The PDK used here is ASAP7 with modified .lib files: the timing, capacitance and power values were changed, while the .lef, .gds and wire RC files are unchanged. All results below are for the modified .lib, and differ from what the original PDK gives.

--- config.mk ---
export PLATFORM = asap7
export DESIGN_NAME = fir_coeff_bank
export DESIGN_NICKNAME = d
export VERILOG_FILES = /design/src/rtl/fir_coeff_bank.sv
export SDC_FILE = /design/constraint.sdc
export NUM_CORES = 1
export LEC_CHECK = 0
export BC_NLDM_LIB_FILES = /design/modified/asap7sc7p5t_AO_RVT_FF_nldm_211120.lib /design/modified/asap7sc7p5t_INVBUF_RVT_FF_nldm_220122.lib /design/modified/asap7sc7p5t_OA_RVT_FF_nldm_211120.lib /design/modified/asap7sc7p5t_SIMPLE_RVT_FF_nldm_211120.lib /design/modified/asap7sc7p5t_SEQ_RVT_FF_nldm_220123.lib
export BUFFER_PORTS_ARGS = -buffer_cell BUFx3_ASAP7_75t_R
export CAP_MARGIN = 20
export CORE_MARGIN = 1
export CORE_UTILIZATION = 50
export CORNER = BC
export CTS_CLUSTER_SIZE = 40
export DETAILED_ROUTE_END_ITERATION = 6
export GPL_TIMING_DRIVEN = 0
export PLACE_DENSITY = 0.76
export SETUP_SLACK_MARGIN = 30.0
export SLEW_MARGIN = 20
export SYNTH_ARGS = -nofsm -noshare
export SYNTH_HDL_FRONTEND = slang
export SYNTH_SLANG_ARGS = --single-unit
export TNS_END_PERCENT = 5
--- constraint.sdc ---
# times in ps, capacitances in fF
create_clock -name busClk -period 400 [get_ports busClk]
set_input_delay 80 -clock busClk [delete_from_list [all_inputs] [get_ports busClk]]
set_output_delay 80 -clock busClk [all_outputs]
set_load 0.5 [all_outputs]
--- src/rtl/fir_coeff_bank.sv ---
// ============================================================================
// fir_coeff_bank
//
// Double-buffered FIR coefficient register file. The microprocessor fills a
// shadow bank over a 32-bit byte-lane bus (two coefficients per word) and then
// requests a commit. The active bank driving the filter is replaced as a whole
// on the first swapOk strobe after the commit, so taps never change
// mid-sample.
//
// Parameters
//   NTAPS  number of coefficients, even, 2..64
//   CW     coefficient width, 2..16, signed two's complement
//
// Ports
//   busClk    in   bus and filter clock, rising edge
//   nReset    in   asynchronous active-low reset
//   addr      in   [12:0] byte address, word index = addr[WIW+1:2]
//   dataIn    in   [31:0] write data
//   dataOut   out  [31:0] combinational read data, 0 when cs = 0
//   cs        in   block select
//   wr0..wr3  in   byte-lane write enables
//   swapOk    in   filter safe-point strobe
//   coeffs    out  [NTAPS*CW-1:0] active bank, coefficient k at [k*CW +: CW]
//   swapDone  out  one-cycle pulse after the active bank updates
//   pending   out  commit requested, not yet applied
//
// Word map
//   0 .. NTAPS/2-1   coefficient pairs {2i+1 in [16+CW-1:16], 2i in [CW-1:0]}
//   NTAPS/2 (CTRL)   W: bit0 commit, bit9 clear wrErr
//                    R: bit8 pending, bit9 wrErr, [23:16] swapCnt
//   above CTRL       writes ignored, reads 0
//
// Build option
//   FIR_COEFF_ACTIVE_READ_EN  adds CTRL bit4 "banksel" (lane 0, read-write).
//                             When set, coefficient reads return the active
//                             bank instead of the shadow bank.
//
// FSM states
//   state  | meaning
//   -------+------------------------------------------------------------
//   IDLE   | no commit outstanding, shadow bank writable
//   PEND   | commit requested, waiting for swapOk; coefficient writes
//          | are discarded and flag wrErr
// ============================================================================
module fir_coeff_bank #(
    parameter int NTAPS = 8,
    parameter int CW    = 16
) (
    input  logic                  busClk,
    input  logic                  nReset,
    input  logic [12:0]           addr,
    input  logic [31:0]           dataIn,
    output logic [31:0]           dataOut,
    input  logic                  cs,
    input  logic                  wr0,
    input  logic                  wr1,
    input  logic                  wr2,
    input  logic                  wr3,
    input  logic                  swapOk,
    output logic [NTAPS*CW-1:0]   coeffs,
    output logic                  swapDone,
    output logic                  pending
);

    localparam int NW  = NTAPS / 2;
    localparam int WIW = $clog2(NW + 1);
    localparam logic [WIW-1:0] CTRL_IDX = WIW'(NW);

    typedef enum logic [0:0] {
        S_IDLE = 1'b0,
        S_PEND = 1'b1
    } state_t;

    state_t state_q, state_d;

    logic [CW-1:0] shadow_q [NTAPS];
    logic [CW-1:0] shadow_d [NTAPS];
    logic [CW-1:0] active_q [NTAPS];
    logic [CW-1:0] active_d [NTAPS];

    logic          wr_err_q, wr_err_d;
    logic [7:0]    swap_cnt_q, swap_cnt_d;
    logic          swap_done_q;
    logic          banksel_bit;

    logic [WIW-1:0] idx;
    logic           bus_wr;
    logic           coeff_sel;
    logic           ctrl_sel;
    logic           coeff_wr;
    logic           coeff_wr_ok;
    logic           commit_req;
    logic           err_set;
    logic           err_clr;
    logic           swap_fire;

    logic           unused_addr_bits;

    // Merge one 16-bit lane pair into a CW-bit coefficient. Each enabled lane
    // replaces only the bits it covers; bits above CW are dropped.
    function automatic logic [CW-1:0] lane_merge(
        input logic [CW-1:0] old_val,
        input logic [15:0]   wdata,
        input logic          lane_hi,
        input logic          lane_lo
    );
        logic [15:0] mask;
        mask = {{8{lane_hi}}, {8{lane_lo}}};
        return (old_val & ~mask[CW-1:0]) | (wdata[CW-1:0] & mask[CW-1:0]);
    endfunction

    function automatic logic [15:0] sext16(input logic [CW-1:0] c);
        logic [15:0] r;
        r         = {16{c[CW-1]}};
        r[CW-1:0] = c;
        return r;
    endfunction

    // ------------------------------------------------------------------------
    // Address decode
    // ------------------------------------------------------------------------
    assign idx              = addr[WIW+1:2];
    assign unused_addr_bits = ^{addr[12:WIW+2], addr[1:0]};

    assign bus_wr      = cs & (wr0 | wr1 | wr2 | wr3);
    assign coeff_sel   = (idx < CTRL_IDX);
    assign ctrl_sel    = (idx == CTRL_IDX);
    assign coeff_wr    = bus_wr & coeff_sel;
    assign coeff_wr_ok = coeff_wr & ~pending;
    assign err_set     = coeff_wr & pending;
    assign commit_req  = cs & ctrl_sel & wr0 & dataIn[0];
    assign err_clr     = cs & ctrl_sel & wr1 & dataIn[9];

    // ------------------------------------------------------------------------
    // Commit FSM: state register
    // ------------------------------------------------------------------------
    always_ff @(posedge busClk or negedge nReset) begin
        if (!nReset) begin
            state_q <= S_IDLE;
        end else begin
            state_q <= state_d;
        end
    end

    // ------------------------------------------------------------------------
    // Commit FSM: next state
    // A commit written on the swap edge re-arms PEND for the next commit.
    // ------------------------------------------------------------------------
    always_comb begin
        state_d = state_q;
        case (state_q)
            S_IDLE: begin
                if (commit_req) begin
                    state_d = S_PEND;
                end
            end
            S_PEND: begin
                if (swapOk && !commit_req) begin
                    state_d = S_IDLE;
                end
            end
            default: state_d = S_IDLE;
        endcase
    end

    // ------------------------------------------------------------------------
    // Commit FSM: outputs
    // ------------------------------------------------------------------------
    always_comb begin
        pending   = 1'b0;
        swap_fire = 1'b0;
        if (state_q == S_PEND) begin
            pending   = 1'b1;
            swap_fire = swapOk;
        end
    end

    // ------------------------------------------------------------------------
    // Bank and status next-state
    // ------------------------------------------------------------------------
    always_comb begin
        shadow_d = shadow_q;
        if (coeff_wr_ok) begin
            for (int i = 0; i < NW; i++) begin
                if (idx == WIW'(i)) begin
                    shadow_d[2*i]   = lane_merge(shadow_q[2*i],   dataIn[15:0],  wr1, wr0);
                    shadow_d[2*i+1] = lane_merge(shadow_q[2*i+1], dataIn[31:16], wr3, wr2);
                end
            end
        end
    end

    always_comb begin
        active_d = active_q;
        if (swap_fire) begin
            active_d = shadow_q;
        end
    end

    // A new error on the same edge as a clear keeps the flag set.
    always_comb begin
        wr_err_d = wr_err_q;
        if (err_set) begin
            wr_err_d = 1'b1;
        end else if (err_clr) begin
            wr_err_d = 1'b0;
        end
    end

    assign swap_cnt_d = swap_fire ? (swap_cnt_q + 8'd1) : swap_cnt_q;

    always_ff @(posedge busClk or negedge nReset) begin
        if (!nReset) begin
            for (int i = 0; i < NTAPS; i++) begin
                shadow_q[i] <= '0;
                active_q[i] <= '0;
            end
            wr_err_q    <= 1'b0;
            swap_cnt_q  <= 8'd0;
            swap_done_q <= 1'b0;
        end else begin
            shadow_q    <= shadow_d;
            active_q    <= active_d;
            wr_err_q    <= wr_err_d;
            swap_cnt_q  <= swap_cnt_d;
            swap_done_q <= swap_fire;
        end
    end

    assign swapDone = swap_done_q;

`ifdef FIR_COEFF_ACTIVE_READ_EN
    logic banksel_q, banksel_d;

    always_comb begin
        banksel_d = banksel_q;
        if (cs && ctrl_sel && wr0) begin
            banksel_d = dataIn[4];
        end
    end

    always_ff @(posedge busClk or negedge nReset) begin
        if (!nReset) begin
            banksel_q <= 1'b0;
        end else begin
            banksel_q <= banksel_d;
        end
    end

    assign banksel_bit = banksel_q;
`else
    assign banksel_bit = 1'b0;
`endif

    // ------------------------------------------------------------------------
    // Active bank output
    // ------------------------------------------------------------------------
    always_comb begin
        coeffs = '0;
        for (int k = 0; k < NTAPS; k++) begin
            coeffs[k*CW +: CW] = active_q[k];
        end
    end

    // ------------------------------------------------------------------------
    // Read mux
    // ------------------------------------------------------------------------
    always_comb begin
        dataOut = 32'h0000_0000;
        if (cs) begin
            if (ctrl_sel) begin
                dataOut = {8'h00, swap_cnt_q, 6'b000000, wr_err_q, pending,
                           3'b000, banksel_bit, 4'b0000};
            end else begin
                for (int i = 0; i < NW; i++) begin
                    if (idx == WIW'(i)) begin
                        if (banksel_bit) begin
                            dataOut = {sext16(active_q[2*i+1]), sext16(active_q[2*i])};
                        end else begin
                            dataOut = {sext16(shadow_q[2*i+1]), sext16(shadow_q[2*i])};
                        end
                    end
                end
            end
        end
    end

endmodule

--- asap7_excerpts/config.mk ---
# Some lines of asap7/config.mk
# A value set with ?= is a default, which the design's own settings replace.
export DONT_USE_CELLS          = *x1p*_ASAP7* *xp*_ASAP7*
export DONT_USE_CELLS          += SDF* ICG*
export IO_PLACER_H             ?= M4
export IO_PLACER_V             ?= M5
export MIN_ROUTING_LAYER       ?= M2
export MIN_CLK_ROUTING_LAYER   ?= M4
export MAX_ROUTING_LAYER       ?= M7
--- asap7_excerpts/tech.lef ---
# Some lines of asap7/lef/asap7_tech_1x_201209.lef
LAYER M2
  TYPE ROUTING ;
  DIRECTION HORIZONTAL ;
  WIDTH 0.018 ;
  PITCH 0.045 0.036 ;
END M2
LAYER M3
  TYPE ROUTING ;
  DIRECTION VERTICAL ;
  PITCH 0.036 ;
  WIDTH 0.018 ;
END M3
LAYER M4
  TYPE ROUTING ;
  DIRECTION HORIZONTAL ;
  PITCH 0.048 ;
  WIDTH 0.024 ;
END M4
LAYER M5
  TYPE ROUTING ;
  DIRECTION VERTICAL ;
  PITCH 0.048 ;
  WIDTH 0.024 ;
END M5
LAYER M6
  TYPE ROUTING ;
  DIRECTION HORIZONTAL ;
  PITCH 0.064 ;
  WIDTH 0.032 ;
END M6
LAYER M7
  TYPE ROUTING ;
  DIRECTION VERTICAL ;
  PITCH 0.064 ;
  WIDTH 0.032 ;
  TYPE ROUTING ;
  DIRECTION VERTICAL ;
END M7
# Some lines of asap7/lef/asap7sc7p5t_28_R_1x_220121a.lef
SITE asap7sc7p5t
  CLASS CORE ;
  SIZE 0.054 BY 0.270 ;
END asap7sc7p5t
--- asap7_excerpts/setRC.tcl ---
# Some lines of asap7/setRC.tcl
# Resistance in kohm and capacitance in fF, per um of wire. Final timing uses extracted values instead.
set_layer_rc -layer M2 -resistance 4.62311E-02 -capacitance 1.84542E-01
set_layer_rc -layer M3 -resistance 3.63251E-02 -capacitance 1.53955E-01
set_layer_rc -layer M4 -resistance 2.03083E-02 -capacitance 1.89434E-01
set_layer_rc -layer M5 -resistance 1.93005E-02 -capacitance 1.71593E-01
set_layer_rc -layer M6 -resistance 1.18619E-02 -capacitance 1.76146E-01
set_layer_rc -layer M7 -resistance 1.25311E-02 -capacitance 1.47030E-01
set_wire_rc -signal -resistance 3.23151E-02 -capacitance 1.73323E-01
set_wire_rc -clock -resistance 5.13971E-02 -capacitance 1.44549E-01
--- asap7_excerpts/modified/cells.lib ---
/* Modified .lib (not the original ASAP7 values) */
/* An excerpt, not the whole library; the values are the modified ones that the flow read. It holds,
   for a selection of cell families, the type with the most instances after synthesis. Some cells of
   the worst setup path after layout are included. Some of that path's arcs have their delay table,
   with only the index points near the path's slews and loads. Where several tables fit an arc's
   edges, the slowest sets its delay; tables that set no delay on this path are left out. The other
   tables are samples, cut to their first index points. All files have the units and conditions of
   the first. Everything else is left out. */
/* /design/modified/asap7sc7p5t_AO_RVT_FF_nldm_211120.lib (modified) */
library (asap7sc7p5t_AO_RVT_FF_nldm_211120) {
  delay_model : table_lookup;
  capacitive_load_unit (1,ff);
  leakage_power_unit : "1pW";
  time_unit : "1ps";
  voltage_unit : "1V";
  input_threshold_pct_fall : 50;
  input_threshold_pct_rise : 50;
  nom_voltage : 0.77;
  output_threshold_pct_fall : 50;
  output_threshold_pct_rise : 50;
  slew_lower_threshold_pct_fall : 10;
  slew_lower_threshold_pct_rise : 10;
  slew_upper_threshold_pct_fall : 90;
  slew_upper_threshold_pct_rise : 90;
  lu_table_template (delay_template_7x7_x1) {
    variable_1 : input_net_transition;
    variable_2 : total_output_net_capacitance;
  }
  power_lut_template (power_template_7x7_x1) {
    variable_1 : input_transition_time;
    variable_2 : total_output_net_capacitance;
  }
  cell (AO21x1_ASAP7_75t_R) {
    area : 0.08748;
    leakage_power () {
      value : 76.274;
    }
    pin (Y) {
      direction : output;
      function : "(A1 * A2) + (B)";
      max_capacitance : 46.08;
      timing () {
        related_pin : "B";
        timing_sense : positive_unate;
        timing_type : combinational;
        when : "(!A1 * A2)";
        cell_fall (delay_template_7x7_x1) {
          index_1 ("5, 10, 20");
          index_2 ("0.72, 1.44");
          values ( \
            "10.4901, 12.0182", \
            "11.2705, 12.7998", \
            "12.7325, 14.277" \
          );
        }
      }
      internal_power () {
        related_pin : "B";
        when : "(!A1 * !A2)";
        rise_power (power_template_7x7_x1) {
          index_1 ("5, 10, 20");
          index_2 ("0.72, 1.44, 2.88");
          values ( \
            "0.149476, 0.156508, 0.162606", \
            "0.142298, 0.148085, 0.154397", \
            "0.138096, 0.143341, 0.150007" \
          );
        }
      }
    }
    pin (A1) {
      direction : input;
      capacitance : 0.508407;
      rise_capacitance : 0.508407;
      fall_capacitance : 0.50151;
    }
    pin (A2) {
      direction : input;
      capacitance : 0.520022;
      rise_capacitance : 0.520022;
      fall_capacitance : 0.519881;
    }
    pin (B) {
      direction : input;
      capacitance : 0.52026;
      rise_capacitance : 0.513991;
      fall_capacitance : 0.52026;
    }
  }
}
/* /design/modified/asap7sc7p5t_INVBUF_RVT_FF_nldm_220122.lib (modified) */
library (asap7sc7p5t_INVBUF_RVT_FF_nldm_211120) {
  lu_table_template (delay_template_7x7_x1) {
    variable_1 : input_net_transition;
    variable_2 : total_output_net_capacitance;
  }
  cell (BUFx2_ASAP7_75t_R) {
    area : 0.0729;
    leakage_power () {
      value : 120.9;
    }
    pin (Y) {
      direction : output;
      function : "A";
      max_capacitance : 92.16;
    }
    pin (A) {
      direction : input;
      capacitance : 0.640517;
      rise_capacitance : 0.640517;
      fall_capacitance : 0.640144;
    }
  }
  cell (BUFx3_ASAP7_75t_R) {
    area : 0.08748;
    pin (Y) {
      direction : output;
      function : "A";
      max_capacitance : 92.16;
      timing () {
        related_pin : "A";
        timing_sense : positive_unate;
        timing_type : combinational;
        cell_fall (delay_template_7x7_x1) {
          index_1 ("5, 10, 20");
          index_2 ("1.44, 2.88, 5.76");
          values ( \
            "9.13148, 10.3393, 12.3766", \
            "10.3419, 11.5506, 13.5828", \
            "12.6551, 13.861, 15.897" \
          );
        }
      }
    }
    pin (A) {
      direction : input;
      capacitance : 0.769799;
      rise_capacitance : 0.769636;
      fall_capacitance : 0.769799;
    }
  }
  cell (INVx1_ASAP7_75t_R) {
    area : 0.04374;
    leakage_power () {
      value : 45.3365;
    }
    pin (Y) {
      direction : output;
      function : "!A";
      max_capacitance : 46.08;
      timing () {
        related_pin : "A";
        timing_sense : negative_unate;
        timing_type : combinational;
        cell_rise (delay_template_7x7_x1) {
          index_1 ("5, 10, 20");
          index_2 ("0.72, 1.44");
          values ( \
            "5.25102, 7.24765", \
            "6.74533, 8.94786", \
            "8.86007, 11.7857" \
          );
        }
      }
    }
    pin (A) {
      direction : input;
      capacitance : 0.519624;
      rise_capacitance : 0.519595;
      fall_capacitance : 0.519624;
    }
  }
}
/* /design/modified/asap7sc7p5t_OA_RVT_FF_nldm_211120.lib (modified) */
library (asap7sc7p5t_OA_RVT_FF_nldm_211120) {
  lu_table_template (delay_template_7x7_x1) {
    variable_1 : input_net_transition;
    variable_2 : total_output_net_capacitance;
  }
  power_lut_template (power_template_7x7_x1) {
    variable_1 : input_transition_time;
    variable_2 : total_output_net_capacitance;
  }
  cell (OA211x2_ASAP7_75t_R) {
    area : 0.11664;
    pin (Y) {
      direction : output;
      function : "(A1 * B * C) + (A2 * B * C)";
      max_capacitance : 92.16;
      timing () {
        related_pin : "A2";
        timing_sense : positive_unate;
        timing_type : combinational;
        cell_fall (delay_template_7x7_x1) {
          index_1 ("5, 10");
          index_2 ("1.44, 2.88, 5.76");
          values ( \
            "27.1595, 30.5721, 36.1179", \
            "28.7401, 32.1392, 37.6923" \
          );
        }
      }
    }
    pin (A1) {
      direction : input;
      capacitance : 0.584459;
      rise_capacitance : 0.57957;
      fall_capacitance : 0.584459;
    }
    pin (A2) {
      direction : input;
      capacitance : 0.616053;
      rise_capacitance : 0.615672;
      fall_capacitance : 0.616053;
    }
    pin (B) {
      direction : input;
      capacitance : 0.471978;
      rise_capacitance : 0.471978;
      fall_capacitance : 0.464714;
    }
    pin (C) {
      direction : input;
      capacitance : 0.483042;
      rise_capacitance : 0.483042;
      fall_capacitance : 0.474273;
    }
  }
  cell (OA21x2_ASAP7_75t_R) {
    area : 0.10206;
    leakage_power () {
      value : 178.773;
    }
    pin (Y) {
      direction : output;
      function : "(A1 * B) + (A2 * B)";
      max_capacitance : 92.16;
      internal_power () {
        related_pin : "B";
        when : "(!A1 * A2)";
        rise_power (power_template_7x7_x1) {
          index_1 ("5, 10, 20");
          index_2 ("1.44, 2.88");
          values ( \
            "0.152559, 0.159619", \
            "0.148413, 0.155005", \
            "0.145072, 0.149789" \
          );
        }
      }
    }
    pin (A1) {
      direction : input;
      capacitance : 0.667826;
      rise_capacitance : 0.65893;
      fall_capacitance : 0.667826;
    }
    pin (A2) {
      direction : input;
      capacitance : 0.700369;
      rise_capacitance : 0.700369;
      fall_capacitance : 0.700295;
    }
    pin (B) {
      direction : input;
      capacitance : 0.687227;
      rise_capacitance : 0.687227;
      fall_capacitance : 0.679592;
    }
  }
}
/* /design/modified/asap7sc7p5t_SIMPLE_RVT_FF_nldm_211120.lib (modified) */
library (asap7sc7p5t_SIMPLE_RVT_FF_nldm_250407) {
  lu_table_template (delay_template_7x7) {
    variable_1 : input_net_transition;
    variable_2 : total_output_net_capacitance;
  }
  cell (AND4x1_ASAP7_75t_R) {
    area : 0.10206;
    cell_leakage_power : 54.7641;
    leakage_power () {
      value : 54.7641;
    }
    pin (Y) {
      direction : output;
      function : "(A * B * C * D)";
      max_capacitance : 46.08;
      timing () {
        related_pin : "A";
        timing_sense : positive_unate;
        timing_type : combinational;
        cell_rise (delay_template_7x7) {
          index_1 ("5, 10, 20");
          index_2 ("0.72, 1.44, 2.88");
          values ( \
            "14.8468, 17.0973, 20.8751", \
            "15.7497, 17.9992, 21.7676", \
            "17.7708, 20.0101, 23.7671" \
          );
        }
      }
    }
    pin (A) {
      direction : input;
      capacitance : 0.65759;
      rise_capacitance : 0.656388;
      fall_capacitance : 0.65759;
    }
    pin (B) {
      direction : input;
      capacitance : 0.613859;
      rise_capacitance : 0.613859;
      fall_capacitance : 0.603316;
    }
    pin (C) {
      direction : input;
      capacitance : 0.612111;
      rise_capacitance : 0.612111;
      fall_capacitance : 0.600632;
    }
    pin (D) {
      direction : input;
      capacitance : 0.630056;
      rise_capacitance : 0.630056;
      fall_capacitance : 0.617848;
    }
  }
  cell (NAND2x1_ASAP7_75t_R) {
    area : 0.08748;
    cell_leakage_power : 112.455;
    leakage_power () {
      value : 112.455;
    }
    pin (Y) {
      direction : output;
      function : "(!A) + (!B)";
      max_capacitance : 46.08;
    }
    pin (A) {
      direction : input;
      capacitance : 1.21925;
      rise_capacitance : 1.21925;
      fall_capacitance : 1.1812;
    }
    pin (B) {
      direction : input;
      capacitance : 1.22102;
      rise_capacitance : 1.2192;
      fall_capacitance : 1.22102;
    }
  }
  cell (NAND2x2_ASAP7_75t_R) {
    area : 0.1458;
    pin (Y) {
      direction : output;
      function : "(!A) + (!B)";
      max_capacitance : 92.16;
      timing () {
        related_pin : "A";
        timing_sense : negative_unate;
        timing_type : combinational;
        cell_fall (delay_template_7x7) {
          index_1 ("40, 80, 160");
          index_2 ("1.44, 2.88, 5.76");
          values ( \
            "10.083, 12.9102, 17.5941", \
            "11.2032, 15.027, 21.2315", \
            "10.8179, 16.1764, 24.6523" \
          );
        }
      }
    }
    pin (A) {
      direction : input;
      capacitance : 2.37197;
      rise_capacitance : 2.37197;
      fall_capacitance : 2.30089;
    }
    pin (B) {
      direction : input;
      capacitance : 2.51059;
      rise_capacitance : 2.50628;
      fall_capacitance : 2.51059;
    }
  }
  cell (NOR2x1_ASAP7_75t_R) {
    area : 0.08748;
    cell_leakage_power : 72.9379;
    leakage_power () {
      value : 72.9379;
    }
    pin (Y) {
      direction : output;
      function : "(!A * !B)";
      max_capacitance : 46.08;
      timing () {
        related_pin : "A";
        timing_sense : negative_unate;
        timing_type : combinational;
        cell_rise (delay_template_7x7) {
          index_1 ("5, 10, 20");
          index_2 ("0.72, 1.44, 2.88");
          values ( \
            "7.20765, 9.21438, 13.1393", \
            "8.5023, 10.5731, 14.5176", \
            "10.1702, 12.6392, 17.0222" \
          );
        }
      }
    }
    pin (A) {
      direction : input;
      capacitance : 0.947813;
      rise_capacitance : 0.915893;
      fall_capacitance : 0.947813;
    }
    pin (B) {
      direction : input;
      capacitance : 0.960645;
      rise_capacitance : 0.960645;
      fall_capacitance : 0.95894;
    }
  }
  cell (OR3x1_ASAP7_75t_R) {
    area : 0.08748;
    cell_leakage_power : 68.4383;
    leakage_power () {
      value : 68.4383;
    }
    pin (Y) {
      direction : output;
      function : "(A) + (B) + (C)";
      max_capacitance : 46.08;
      timing () {
        related_pin : "A";
        timing_sense : positive_unate;
        timing_type : combinational;
        cell_rise (delay_template_7x7) {
          index_1 ("5, 10");
          index_2 ("0.72, 1.44");
          values ( \
            "6.79016, 8.20495", \
            "7.7467, 9.16327" \
          );
        }
      }
    }
    pin (A) {
      direction : input;
      capacitance : 0.62101;
      rise_capacitance : 0.62101;
      fall_capacitance : 0.619844;
    }
    pin (B) {
      direction : input;
      capacitance : 0.582528;
      rise_capacitance : 0.571387;
      fall_capacitance : 0.582528;
    }
    pin (C) {
      direction : input;
      capacitance : 0.613955;
      rise_capacitance : 0.601505;
      fall_capacitance : 0.613955;
    }
  }
  cell (TIEHIx1_ASAP7_75t_R) {
    area : 0.04374;
    cell_leakage_power : 1.20214;
    leakage_power () {
      value : 1.20214;
    }
    pin (H) {
      direction : output;
      function : "1";
    }
  }
  cell (XOR2x2_ASAP7_75t_R) {
    area : 0.16038;
    cell_leakage_power : 132.485;
    leakage_power () {
      value : 132.485;
    }
    pin (Y) {
      direction : output;
      function : "(A * !B) + (!A * B)";
      max_capacitance : 92.16;
      timing () {
        related_pin : "A";
        timing_sense : non_unate;
        timing_type : combinational;
        cell_rise (delay_template_7x7) {
          index_1 ("5, 10, 20");
          index_2 ("1.44, 2.88");
          values ( \
            "22.2974, 24.7928", \
            "23.7137, 26.2132", \
            "26.177, 28.6785" \
          );
        }
      }
    }
    pin (A) {
      direction : input;
      capacitance : 0.806619;
      rise_capacitance : 0.744162;
      fall_capacitance : 0.806619;
    }
    pin (B) {
      direction : input;
      capacitance : 0.876209;
      rise_capacitance : 0.876209;
      fall_capacitance : 0.870912;
    }
  }
}
/* /design/modified/asap7sc7p5t_SEQ_RVT_FF_nldm_220123.lib (modified) */
library (asap7sc7p5t_SEQ_RVT_FF_nldm_220123) {
  lu_table_template (delay_template_7x7) {
    variable_1 : input_net_transition;
    variable_2 : total_output_net_capacitance;
  }
  power_lut_template (passive_power_template_7x1) {
    variable_1 : input_transition_time;
  }
  cell (DFFASRHQNx1_ASAP7_75t_R) {
    area : 0.37908;
    leakage_power () {
      value : 268.846;
    }
    pin (QN) {
      direction : output;
      function : "IQN";
      max_capacitance : 46.08;
      timing () {
        related_pin : "CLK";
        timing_sense : non_unate;
        timing_type : rising_edge;
        cell_rise (delay_template_7x7) {
          index_1 ("10, 20, 40");
          index_2 ("1.44, 2.88, 5.76");
          values ( \
            "47.0411, 53.5734, 64.4105", \
            "50.0743, 56.606, 67.4465", \
            "54.4722, 61.0057, 71.8454" \
          );
        }
      }
    }
    pin (CLK) {
      direction : input;
      capacitance : 0.52831;
      rise_capacitance : 0.52831;
      fall_capacitance : 0.528106;
      internal_power () {
        when : "(!D * !RESETN * !SETN * !QN)";
        rise_power (passive_power_template_7x1) {
          index_1 ("5, 10, 20");
          values ( \
            "0.297705, 0.293397, 0.289225" \
          );
        }
      }
    }
    pin (D) {
      direction : input;
      capacitance : 0.6546;
      rise_capacitance : 0.6546;
      fall_capacitance : 0.651537;
    }
    pin (RESETN) {
      direction : input;
      capacitance : 0.843054;
      rise_capacitance : 0.843054;
      fall_capacitance : 0.840318;
    }
    pin (SETN) {
      direction : input;
      capacitance : 1.22268;
      rise_capacitance : 1.22022;
      fall_capacitance : 1.22268;
    }
    ff (IQN,IQNN) {
      clear : "!SETN";
      clocked_on : "CLK";
      next_state : "!D";
      preset : "!RESETN";
    }
  }
}
Results with the modified .lib:
* The excerpt's cells in the synthesized netlist
Instances and area:
- DFFASRHQNx1 | count 267, area 101.214 um2
- INVx1 | count 207, area 9.054 um2
- OA21x2 | count 155, area 15.819 um2
- AO21x1 | count 128, area 11.197 um2
- NAND2x1 | count 118, area 10.323 um2
- NOR2x1 | count 95, area 8.311 um2
- OR3x1 | count 78, area 6.823 um2
- OA211x2 | count 59, area 6.882 um2
- BUFx2 | count 36, area 2.624 um2
- BUFx3 | count 32, area 2.799 um2
- AND4x1 | count 10, area 1.021 um2
- XOR2x2 | count 6, area 0.962 um2
- NAND2x2 | count 2, area 0.292 um2
- TIEHIx1 | count 1, area 0.044 um2
- types not in the excerpt (21) | count 106, area 13.836 um2
- total | count 1300, area 191.202 um2

* Slew, load and delay along the final worst setup path
With extracted wires. A load is pins plus wire; the timer also models wire resistance, so a delay can differ from the table's value at that load.
Launch: path type register to output, launch clock arrival 56.1 ps
Arc by arc:
- DFFASRHQNx1 | arc CLK -> QN, edge in and out rise -> rise, input wire delay 0.0 ps, input slew 10.3 ps, load 5.51 fF, arc delay 63.2 ps, output arrival 119.3 ps
- NAND2x2 | arc A -> Y, edge in and out rise -> fall, input wire delay 0.7 ps, input slew 48.8 ps, load 0.59 fF, arc delay 8.5 ps, output arrival 128.5 ps
- OA211x2 | arc C -> Y, edge in and out fall -> fall, input wire delay 0.0 ps, input slew 10.4 ps, load 0.60 fF, arc delay 33.1 ps, output arrival 161.6 ps
- AO21x1 | arc B -> Y, edge in and out fall -> fall, input wire delay 0.0 ps, input slew 11.0 ps, load 0.73 fF, arc delay 11.4 ps, output arrival 173.1 ps
- OA211x2 | arc A2 -> Y, edge in and out fall -> fall, input wire delay 0.1 ps, input slew 5.1 ps, load 1.57 fF, arc delay 27.4 ps, output arrival 200.6 ps
- BUFx3 | arc A -> Y, edge in and out fall -> fall, input wire delay 0.3 ps, input slew 14.1 ps, load 0.61 fF, arc delay 10.6 ps, output arrival 211.5 ps
At the end point: data arrival time 211.5 ps, data required time 320.0 ps, slack 108.5 ps

Results with the modified .lib:
==> results.cfg <==
[cts]
post_cts_hold_buffer_count = 0
ctsLongestPathBuffers = 3
cts_repair_resize_count = 0
cts_sinks = 267
root_buf_cell = BUFx4_ASAP7_75t_R
cts_tree = done
postCtsSetupBuffers = 0
clkTransAtPathRegs_ps = 10
worst_skew_pair.late_latency_ps = 57
htreeDepth = 1
cts_made_buffers = 28

[place]
postPlaceCellArea_um2 = 226
routabilityCongestion = 0.600
hpwl_mm = 3.71
pre_cts_ws_ps = 118
place.port_buffers = 201
placed_cells = 1914

[floorplanning]
rows = 72
chipWidth_um = 21.6
dieArea_um2 = 465
start_util = 0.505
top_level_ports = 215
coreArea_um2 = 379
die_y_um = 21.6

[layout]
final_core_utilization = 0.614
fin_nets = 1853
area.growth.synth_to_final_pct = 21.7
insertedDiodeCount = 0
layout.cell_area.non_filler_um2 = 233
post_layout_nonfiller_instances = 1964
drive_above_1_share = 0.324

[synthesis]
synthSimpleGateAreaFrac = 0.161
yosys.area_share.adder = 0
avgSynthCellArea_um2 = 0.147
mappedNetlistArea_um2 = 191
yosys_register_bits = 267
synth_comb_area_leader = compound AO/OA/AOI/OAI gates
yosys_warnings = 1
synth_compound_gate_area_share = 0.209
seq_area_frac_synth = 0.529
ys_types = 35
synth-xor-area-share = 0.00595
syn_inst = 1300

[critical_path]
cp_slowest_cell = DFFASRHQNx1_ASAP7_75t_R
critical_path_max_stage_delay_ps = 63
cp_cell_sequence = NAND2x2, OA211x2, AO21x1, OA211x2, BUFx3
worst-endpoint-arrival_ps = 212
category_of_the_worst_setup_path_launch_point = flip-flop
timing_worst_setup_path_type = flip-flop to output pin
reg2reg_setup_slack_ps = 217
crit_required_ps = 320
cp_common_cell = OA211x2_ASAP7_75t_R
endpoint_kind = output pin
peak_fanout_along_the_critical_path = 3

[pwr]
pwr-share-clk = 0.236
internal-power_mw = 2.13
vdd_ir_drop_max_uv = 4040
p_switching_mw = 1.01
power_frac_comb = 0.326
power.share.sequential = 0.438
switching_share = 0.323
power_per_cell_area_nw_per_um2 = 13500
static-leakage-power_nw = 154
power_mw = 3.14

[timing]
clock.fmax_mhz = 3430
maxSlewViolCount = 0
setup_viol = 0
post_route_setup_tns_ps = 0
final.setup_skew_ps = 4.37
slew_headroom = 0.409
worst_slew_pin_slew_ps = 189
final_min_period_ps = 292
worst_hold_check_slack_ps = 18.8
grt_setup_unrepaired = no
finalWorstSetupSlack_ps = 108
hold_viol_final = 0
layout_worst_path_cycle_share = 0.729

[flow_run]
maxCapViolCount = 0

[routing]
drt-total-wl_mm = 5.01
drcViolationCount = 0
routed_wire_length_per_instance_um = 2.55
drt-pass1-iter-count = 4
via_count = 14300
detail_route.iter0.violations = 396
route.detailed.vias_per_inst = 7.26
antenna_violating_nets_post_route = 0

[global_route]
top_usage_layer = M2
grt_max_degree = 86
grt_use_m2 = 0.306
gr-usage-all-layers = 0.129
first_pass_grt_wire_length_mm = 7.36
grtUsagem4 = 0.0384
first_global_vias = 12600
globalRouteOverflowTotal = 0
grtUsagem3 = 0.257

[run_status]
status = completed

[hold_path]
worstHoldPathType = input port to async pin
-- cell families after synthesis --
group	Yosys count
buffers and inverters	301
DFF	267
and+or+nand+nor	330
AOI/OAI and AO/OA	394
xor gates and xnor gates	7
other	1
-- metal layers --
metal / wire (um) / up-vias
M7: 0 / -
M6: 0 / 0
M5: 209 / 0
M4: 698 / 197
M3: 2390 / 1249
M2: 1710 / 7857
M1: - / 4949
-- synth_stat cells (all sizes together) --
cell type | instances | area, um2
NOR3 | 1 | 0.160
OR4 | 3 | 0.306
OR2 | 1 | 0.0875
AND5 | 5 | 1.46
NOR2 | 97 | 8.60
OAI21 | 1 | 0.117
AO221 | 3 | 0.437
OA21 | 155 | 15.8
AND2 | 13 | 1.49
AND3 | 2 | 0.175
AO32 | 10 | 1.17
XOR2 | 6 | 0.962
AND4 | 10 | 1.02
INV | 211 | 9.35
AOI21 | 34 | 3.97
OR3 | 78 | 6.82
XNOR2 | 1 | 0.175
DFFASRHQN | 267 | 101
NAND2 | 120 | 10.6
BUF | 90 | 8.69
OA211 | 59 | 6.88
AO21 | 131 | 11.5
OAI22 | 1 | 0.146
TIEHI | 1 | 0.0437
-- power groups by stage --
stage	combinational [mW]	sequential (mW)	clock (mW)
2_1_floorplan	0.651	1.37	0
3_3_place_gp	1.01	1.39	0
3_5_place_dp	1.02	1.39	0
4_1_cts	1.03	1.37	0.745
5_1_grt	1.08	1.39	0.777
6_report	1.03	1.38	0.742
-- final timing paths --
kind / startpoint / to / cells past startpoint
setup / recovery: shadow_q[71]$_DFFE_PN0P_ / dataOut[23] / 5
hold / removal: nReset / coeffs[58]$_DFFE_PN0P_ / 1
setup reg to reg: state_q$_DFF_PN0_ / coeffs[87]$_DFFE_PN0P_ / 6
hold reg to reg: coeffs[64]$_DFFE_PN0P_ / coeffs[64]$_DFFE_PN0P_ / 1
max in group asynchronous: nReset / coeffs[12]$_DFFE_PN0P_ / 2
min in group busClk: dataIn[2] / shadow_q[18]$_DFFE_PN0P_ / 2
-- final cells by class --
cell class	count	area, um2
timing repair buffer	204	18.6
buffer	90	8.69
inverter	211	9.35
clock buffer	38	6.43
fill	2073	146
tie	267	11.7
sequential	267	101
clock inverter	12	0.744
multi-input combinational	731	71.9
tap	144	4.20
-- sequential cells by signal (all words and copies together) (netlist names) --
register and cells:
swapDone 1, shadow_q 128, swap_cnt_q 8, coeffs 128, wr_err_q 1, state_q 1
-- cells in the final DEF (no fill, tap or decap), types with 34 or more instances in the layout --
master                   instances
DFFASRHQNx1_ASAP7_75t_R        267
TIEHIx1_ASAP7_75t_R            267
BUFx3_ASAP7_75t_R              232
INVx1_ASAP7_75t_R              212
OA21x2_ASAP7_75t_R             155
AO21x1_ASAP7_75t_R             128
NAND2x1_ASAP7_75t_R            118
NOR2x1_ASAP7_75t_R              95
OR3x1_ASAP7_75t_R               78
OA211x2_ASAP7_75t_R             59
BUFx2_ASAP7_75t_R               36
BUFx8_ASAP7_75t_R               35
AOI21x1_ASAP7_75t_R             34
-- worst max-delay path: cells and delay by family, from the launching register on --
| kind | cells | cell delay, ps |
|---|---|---|
| AO/OA/AOI/OAI | 3 | 72 |
| AND/OR/NAND/NOR | 1 | 9 |
| buffers and inverters | 1 | 11 |
| flip-flops | 1 | 63 |
Power figures use the tool's default switching activity.
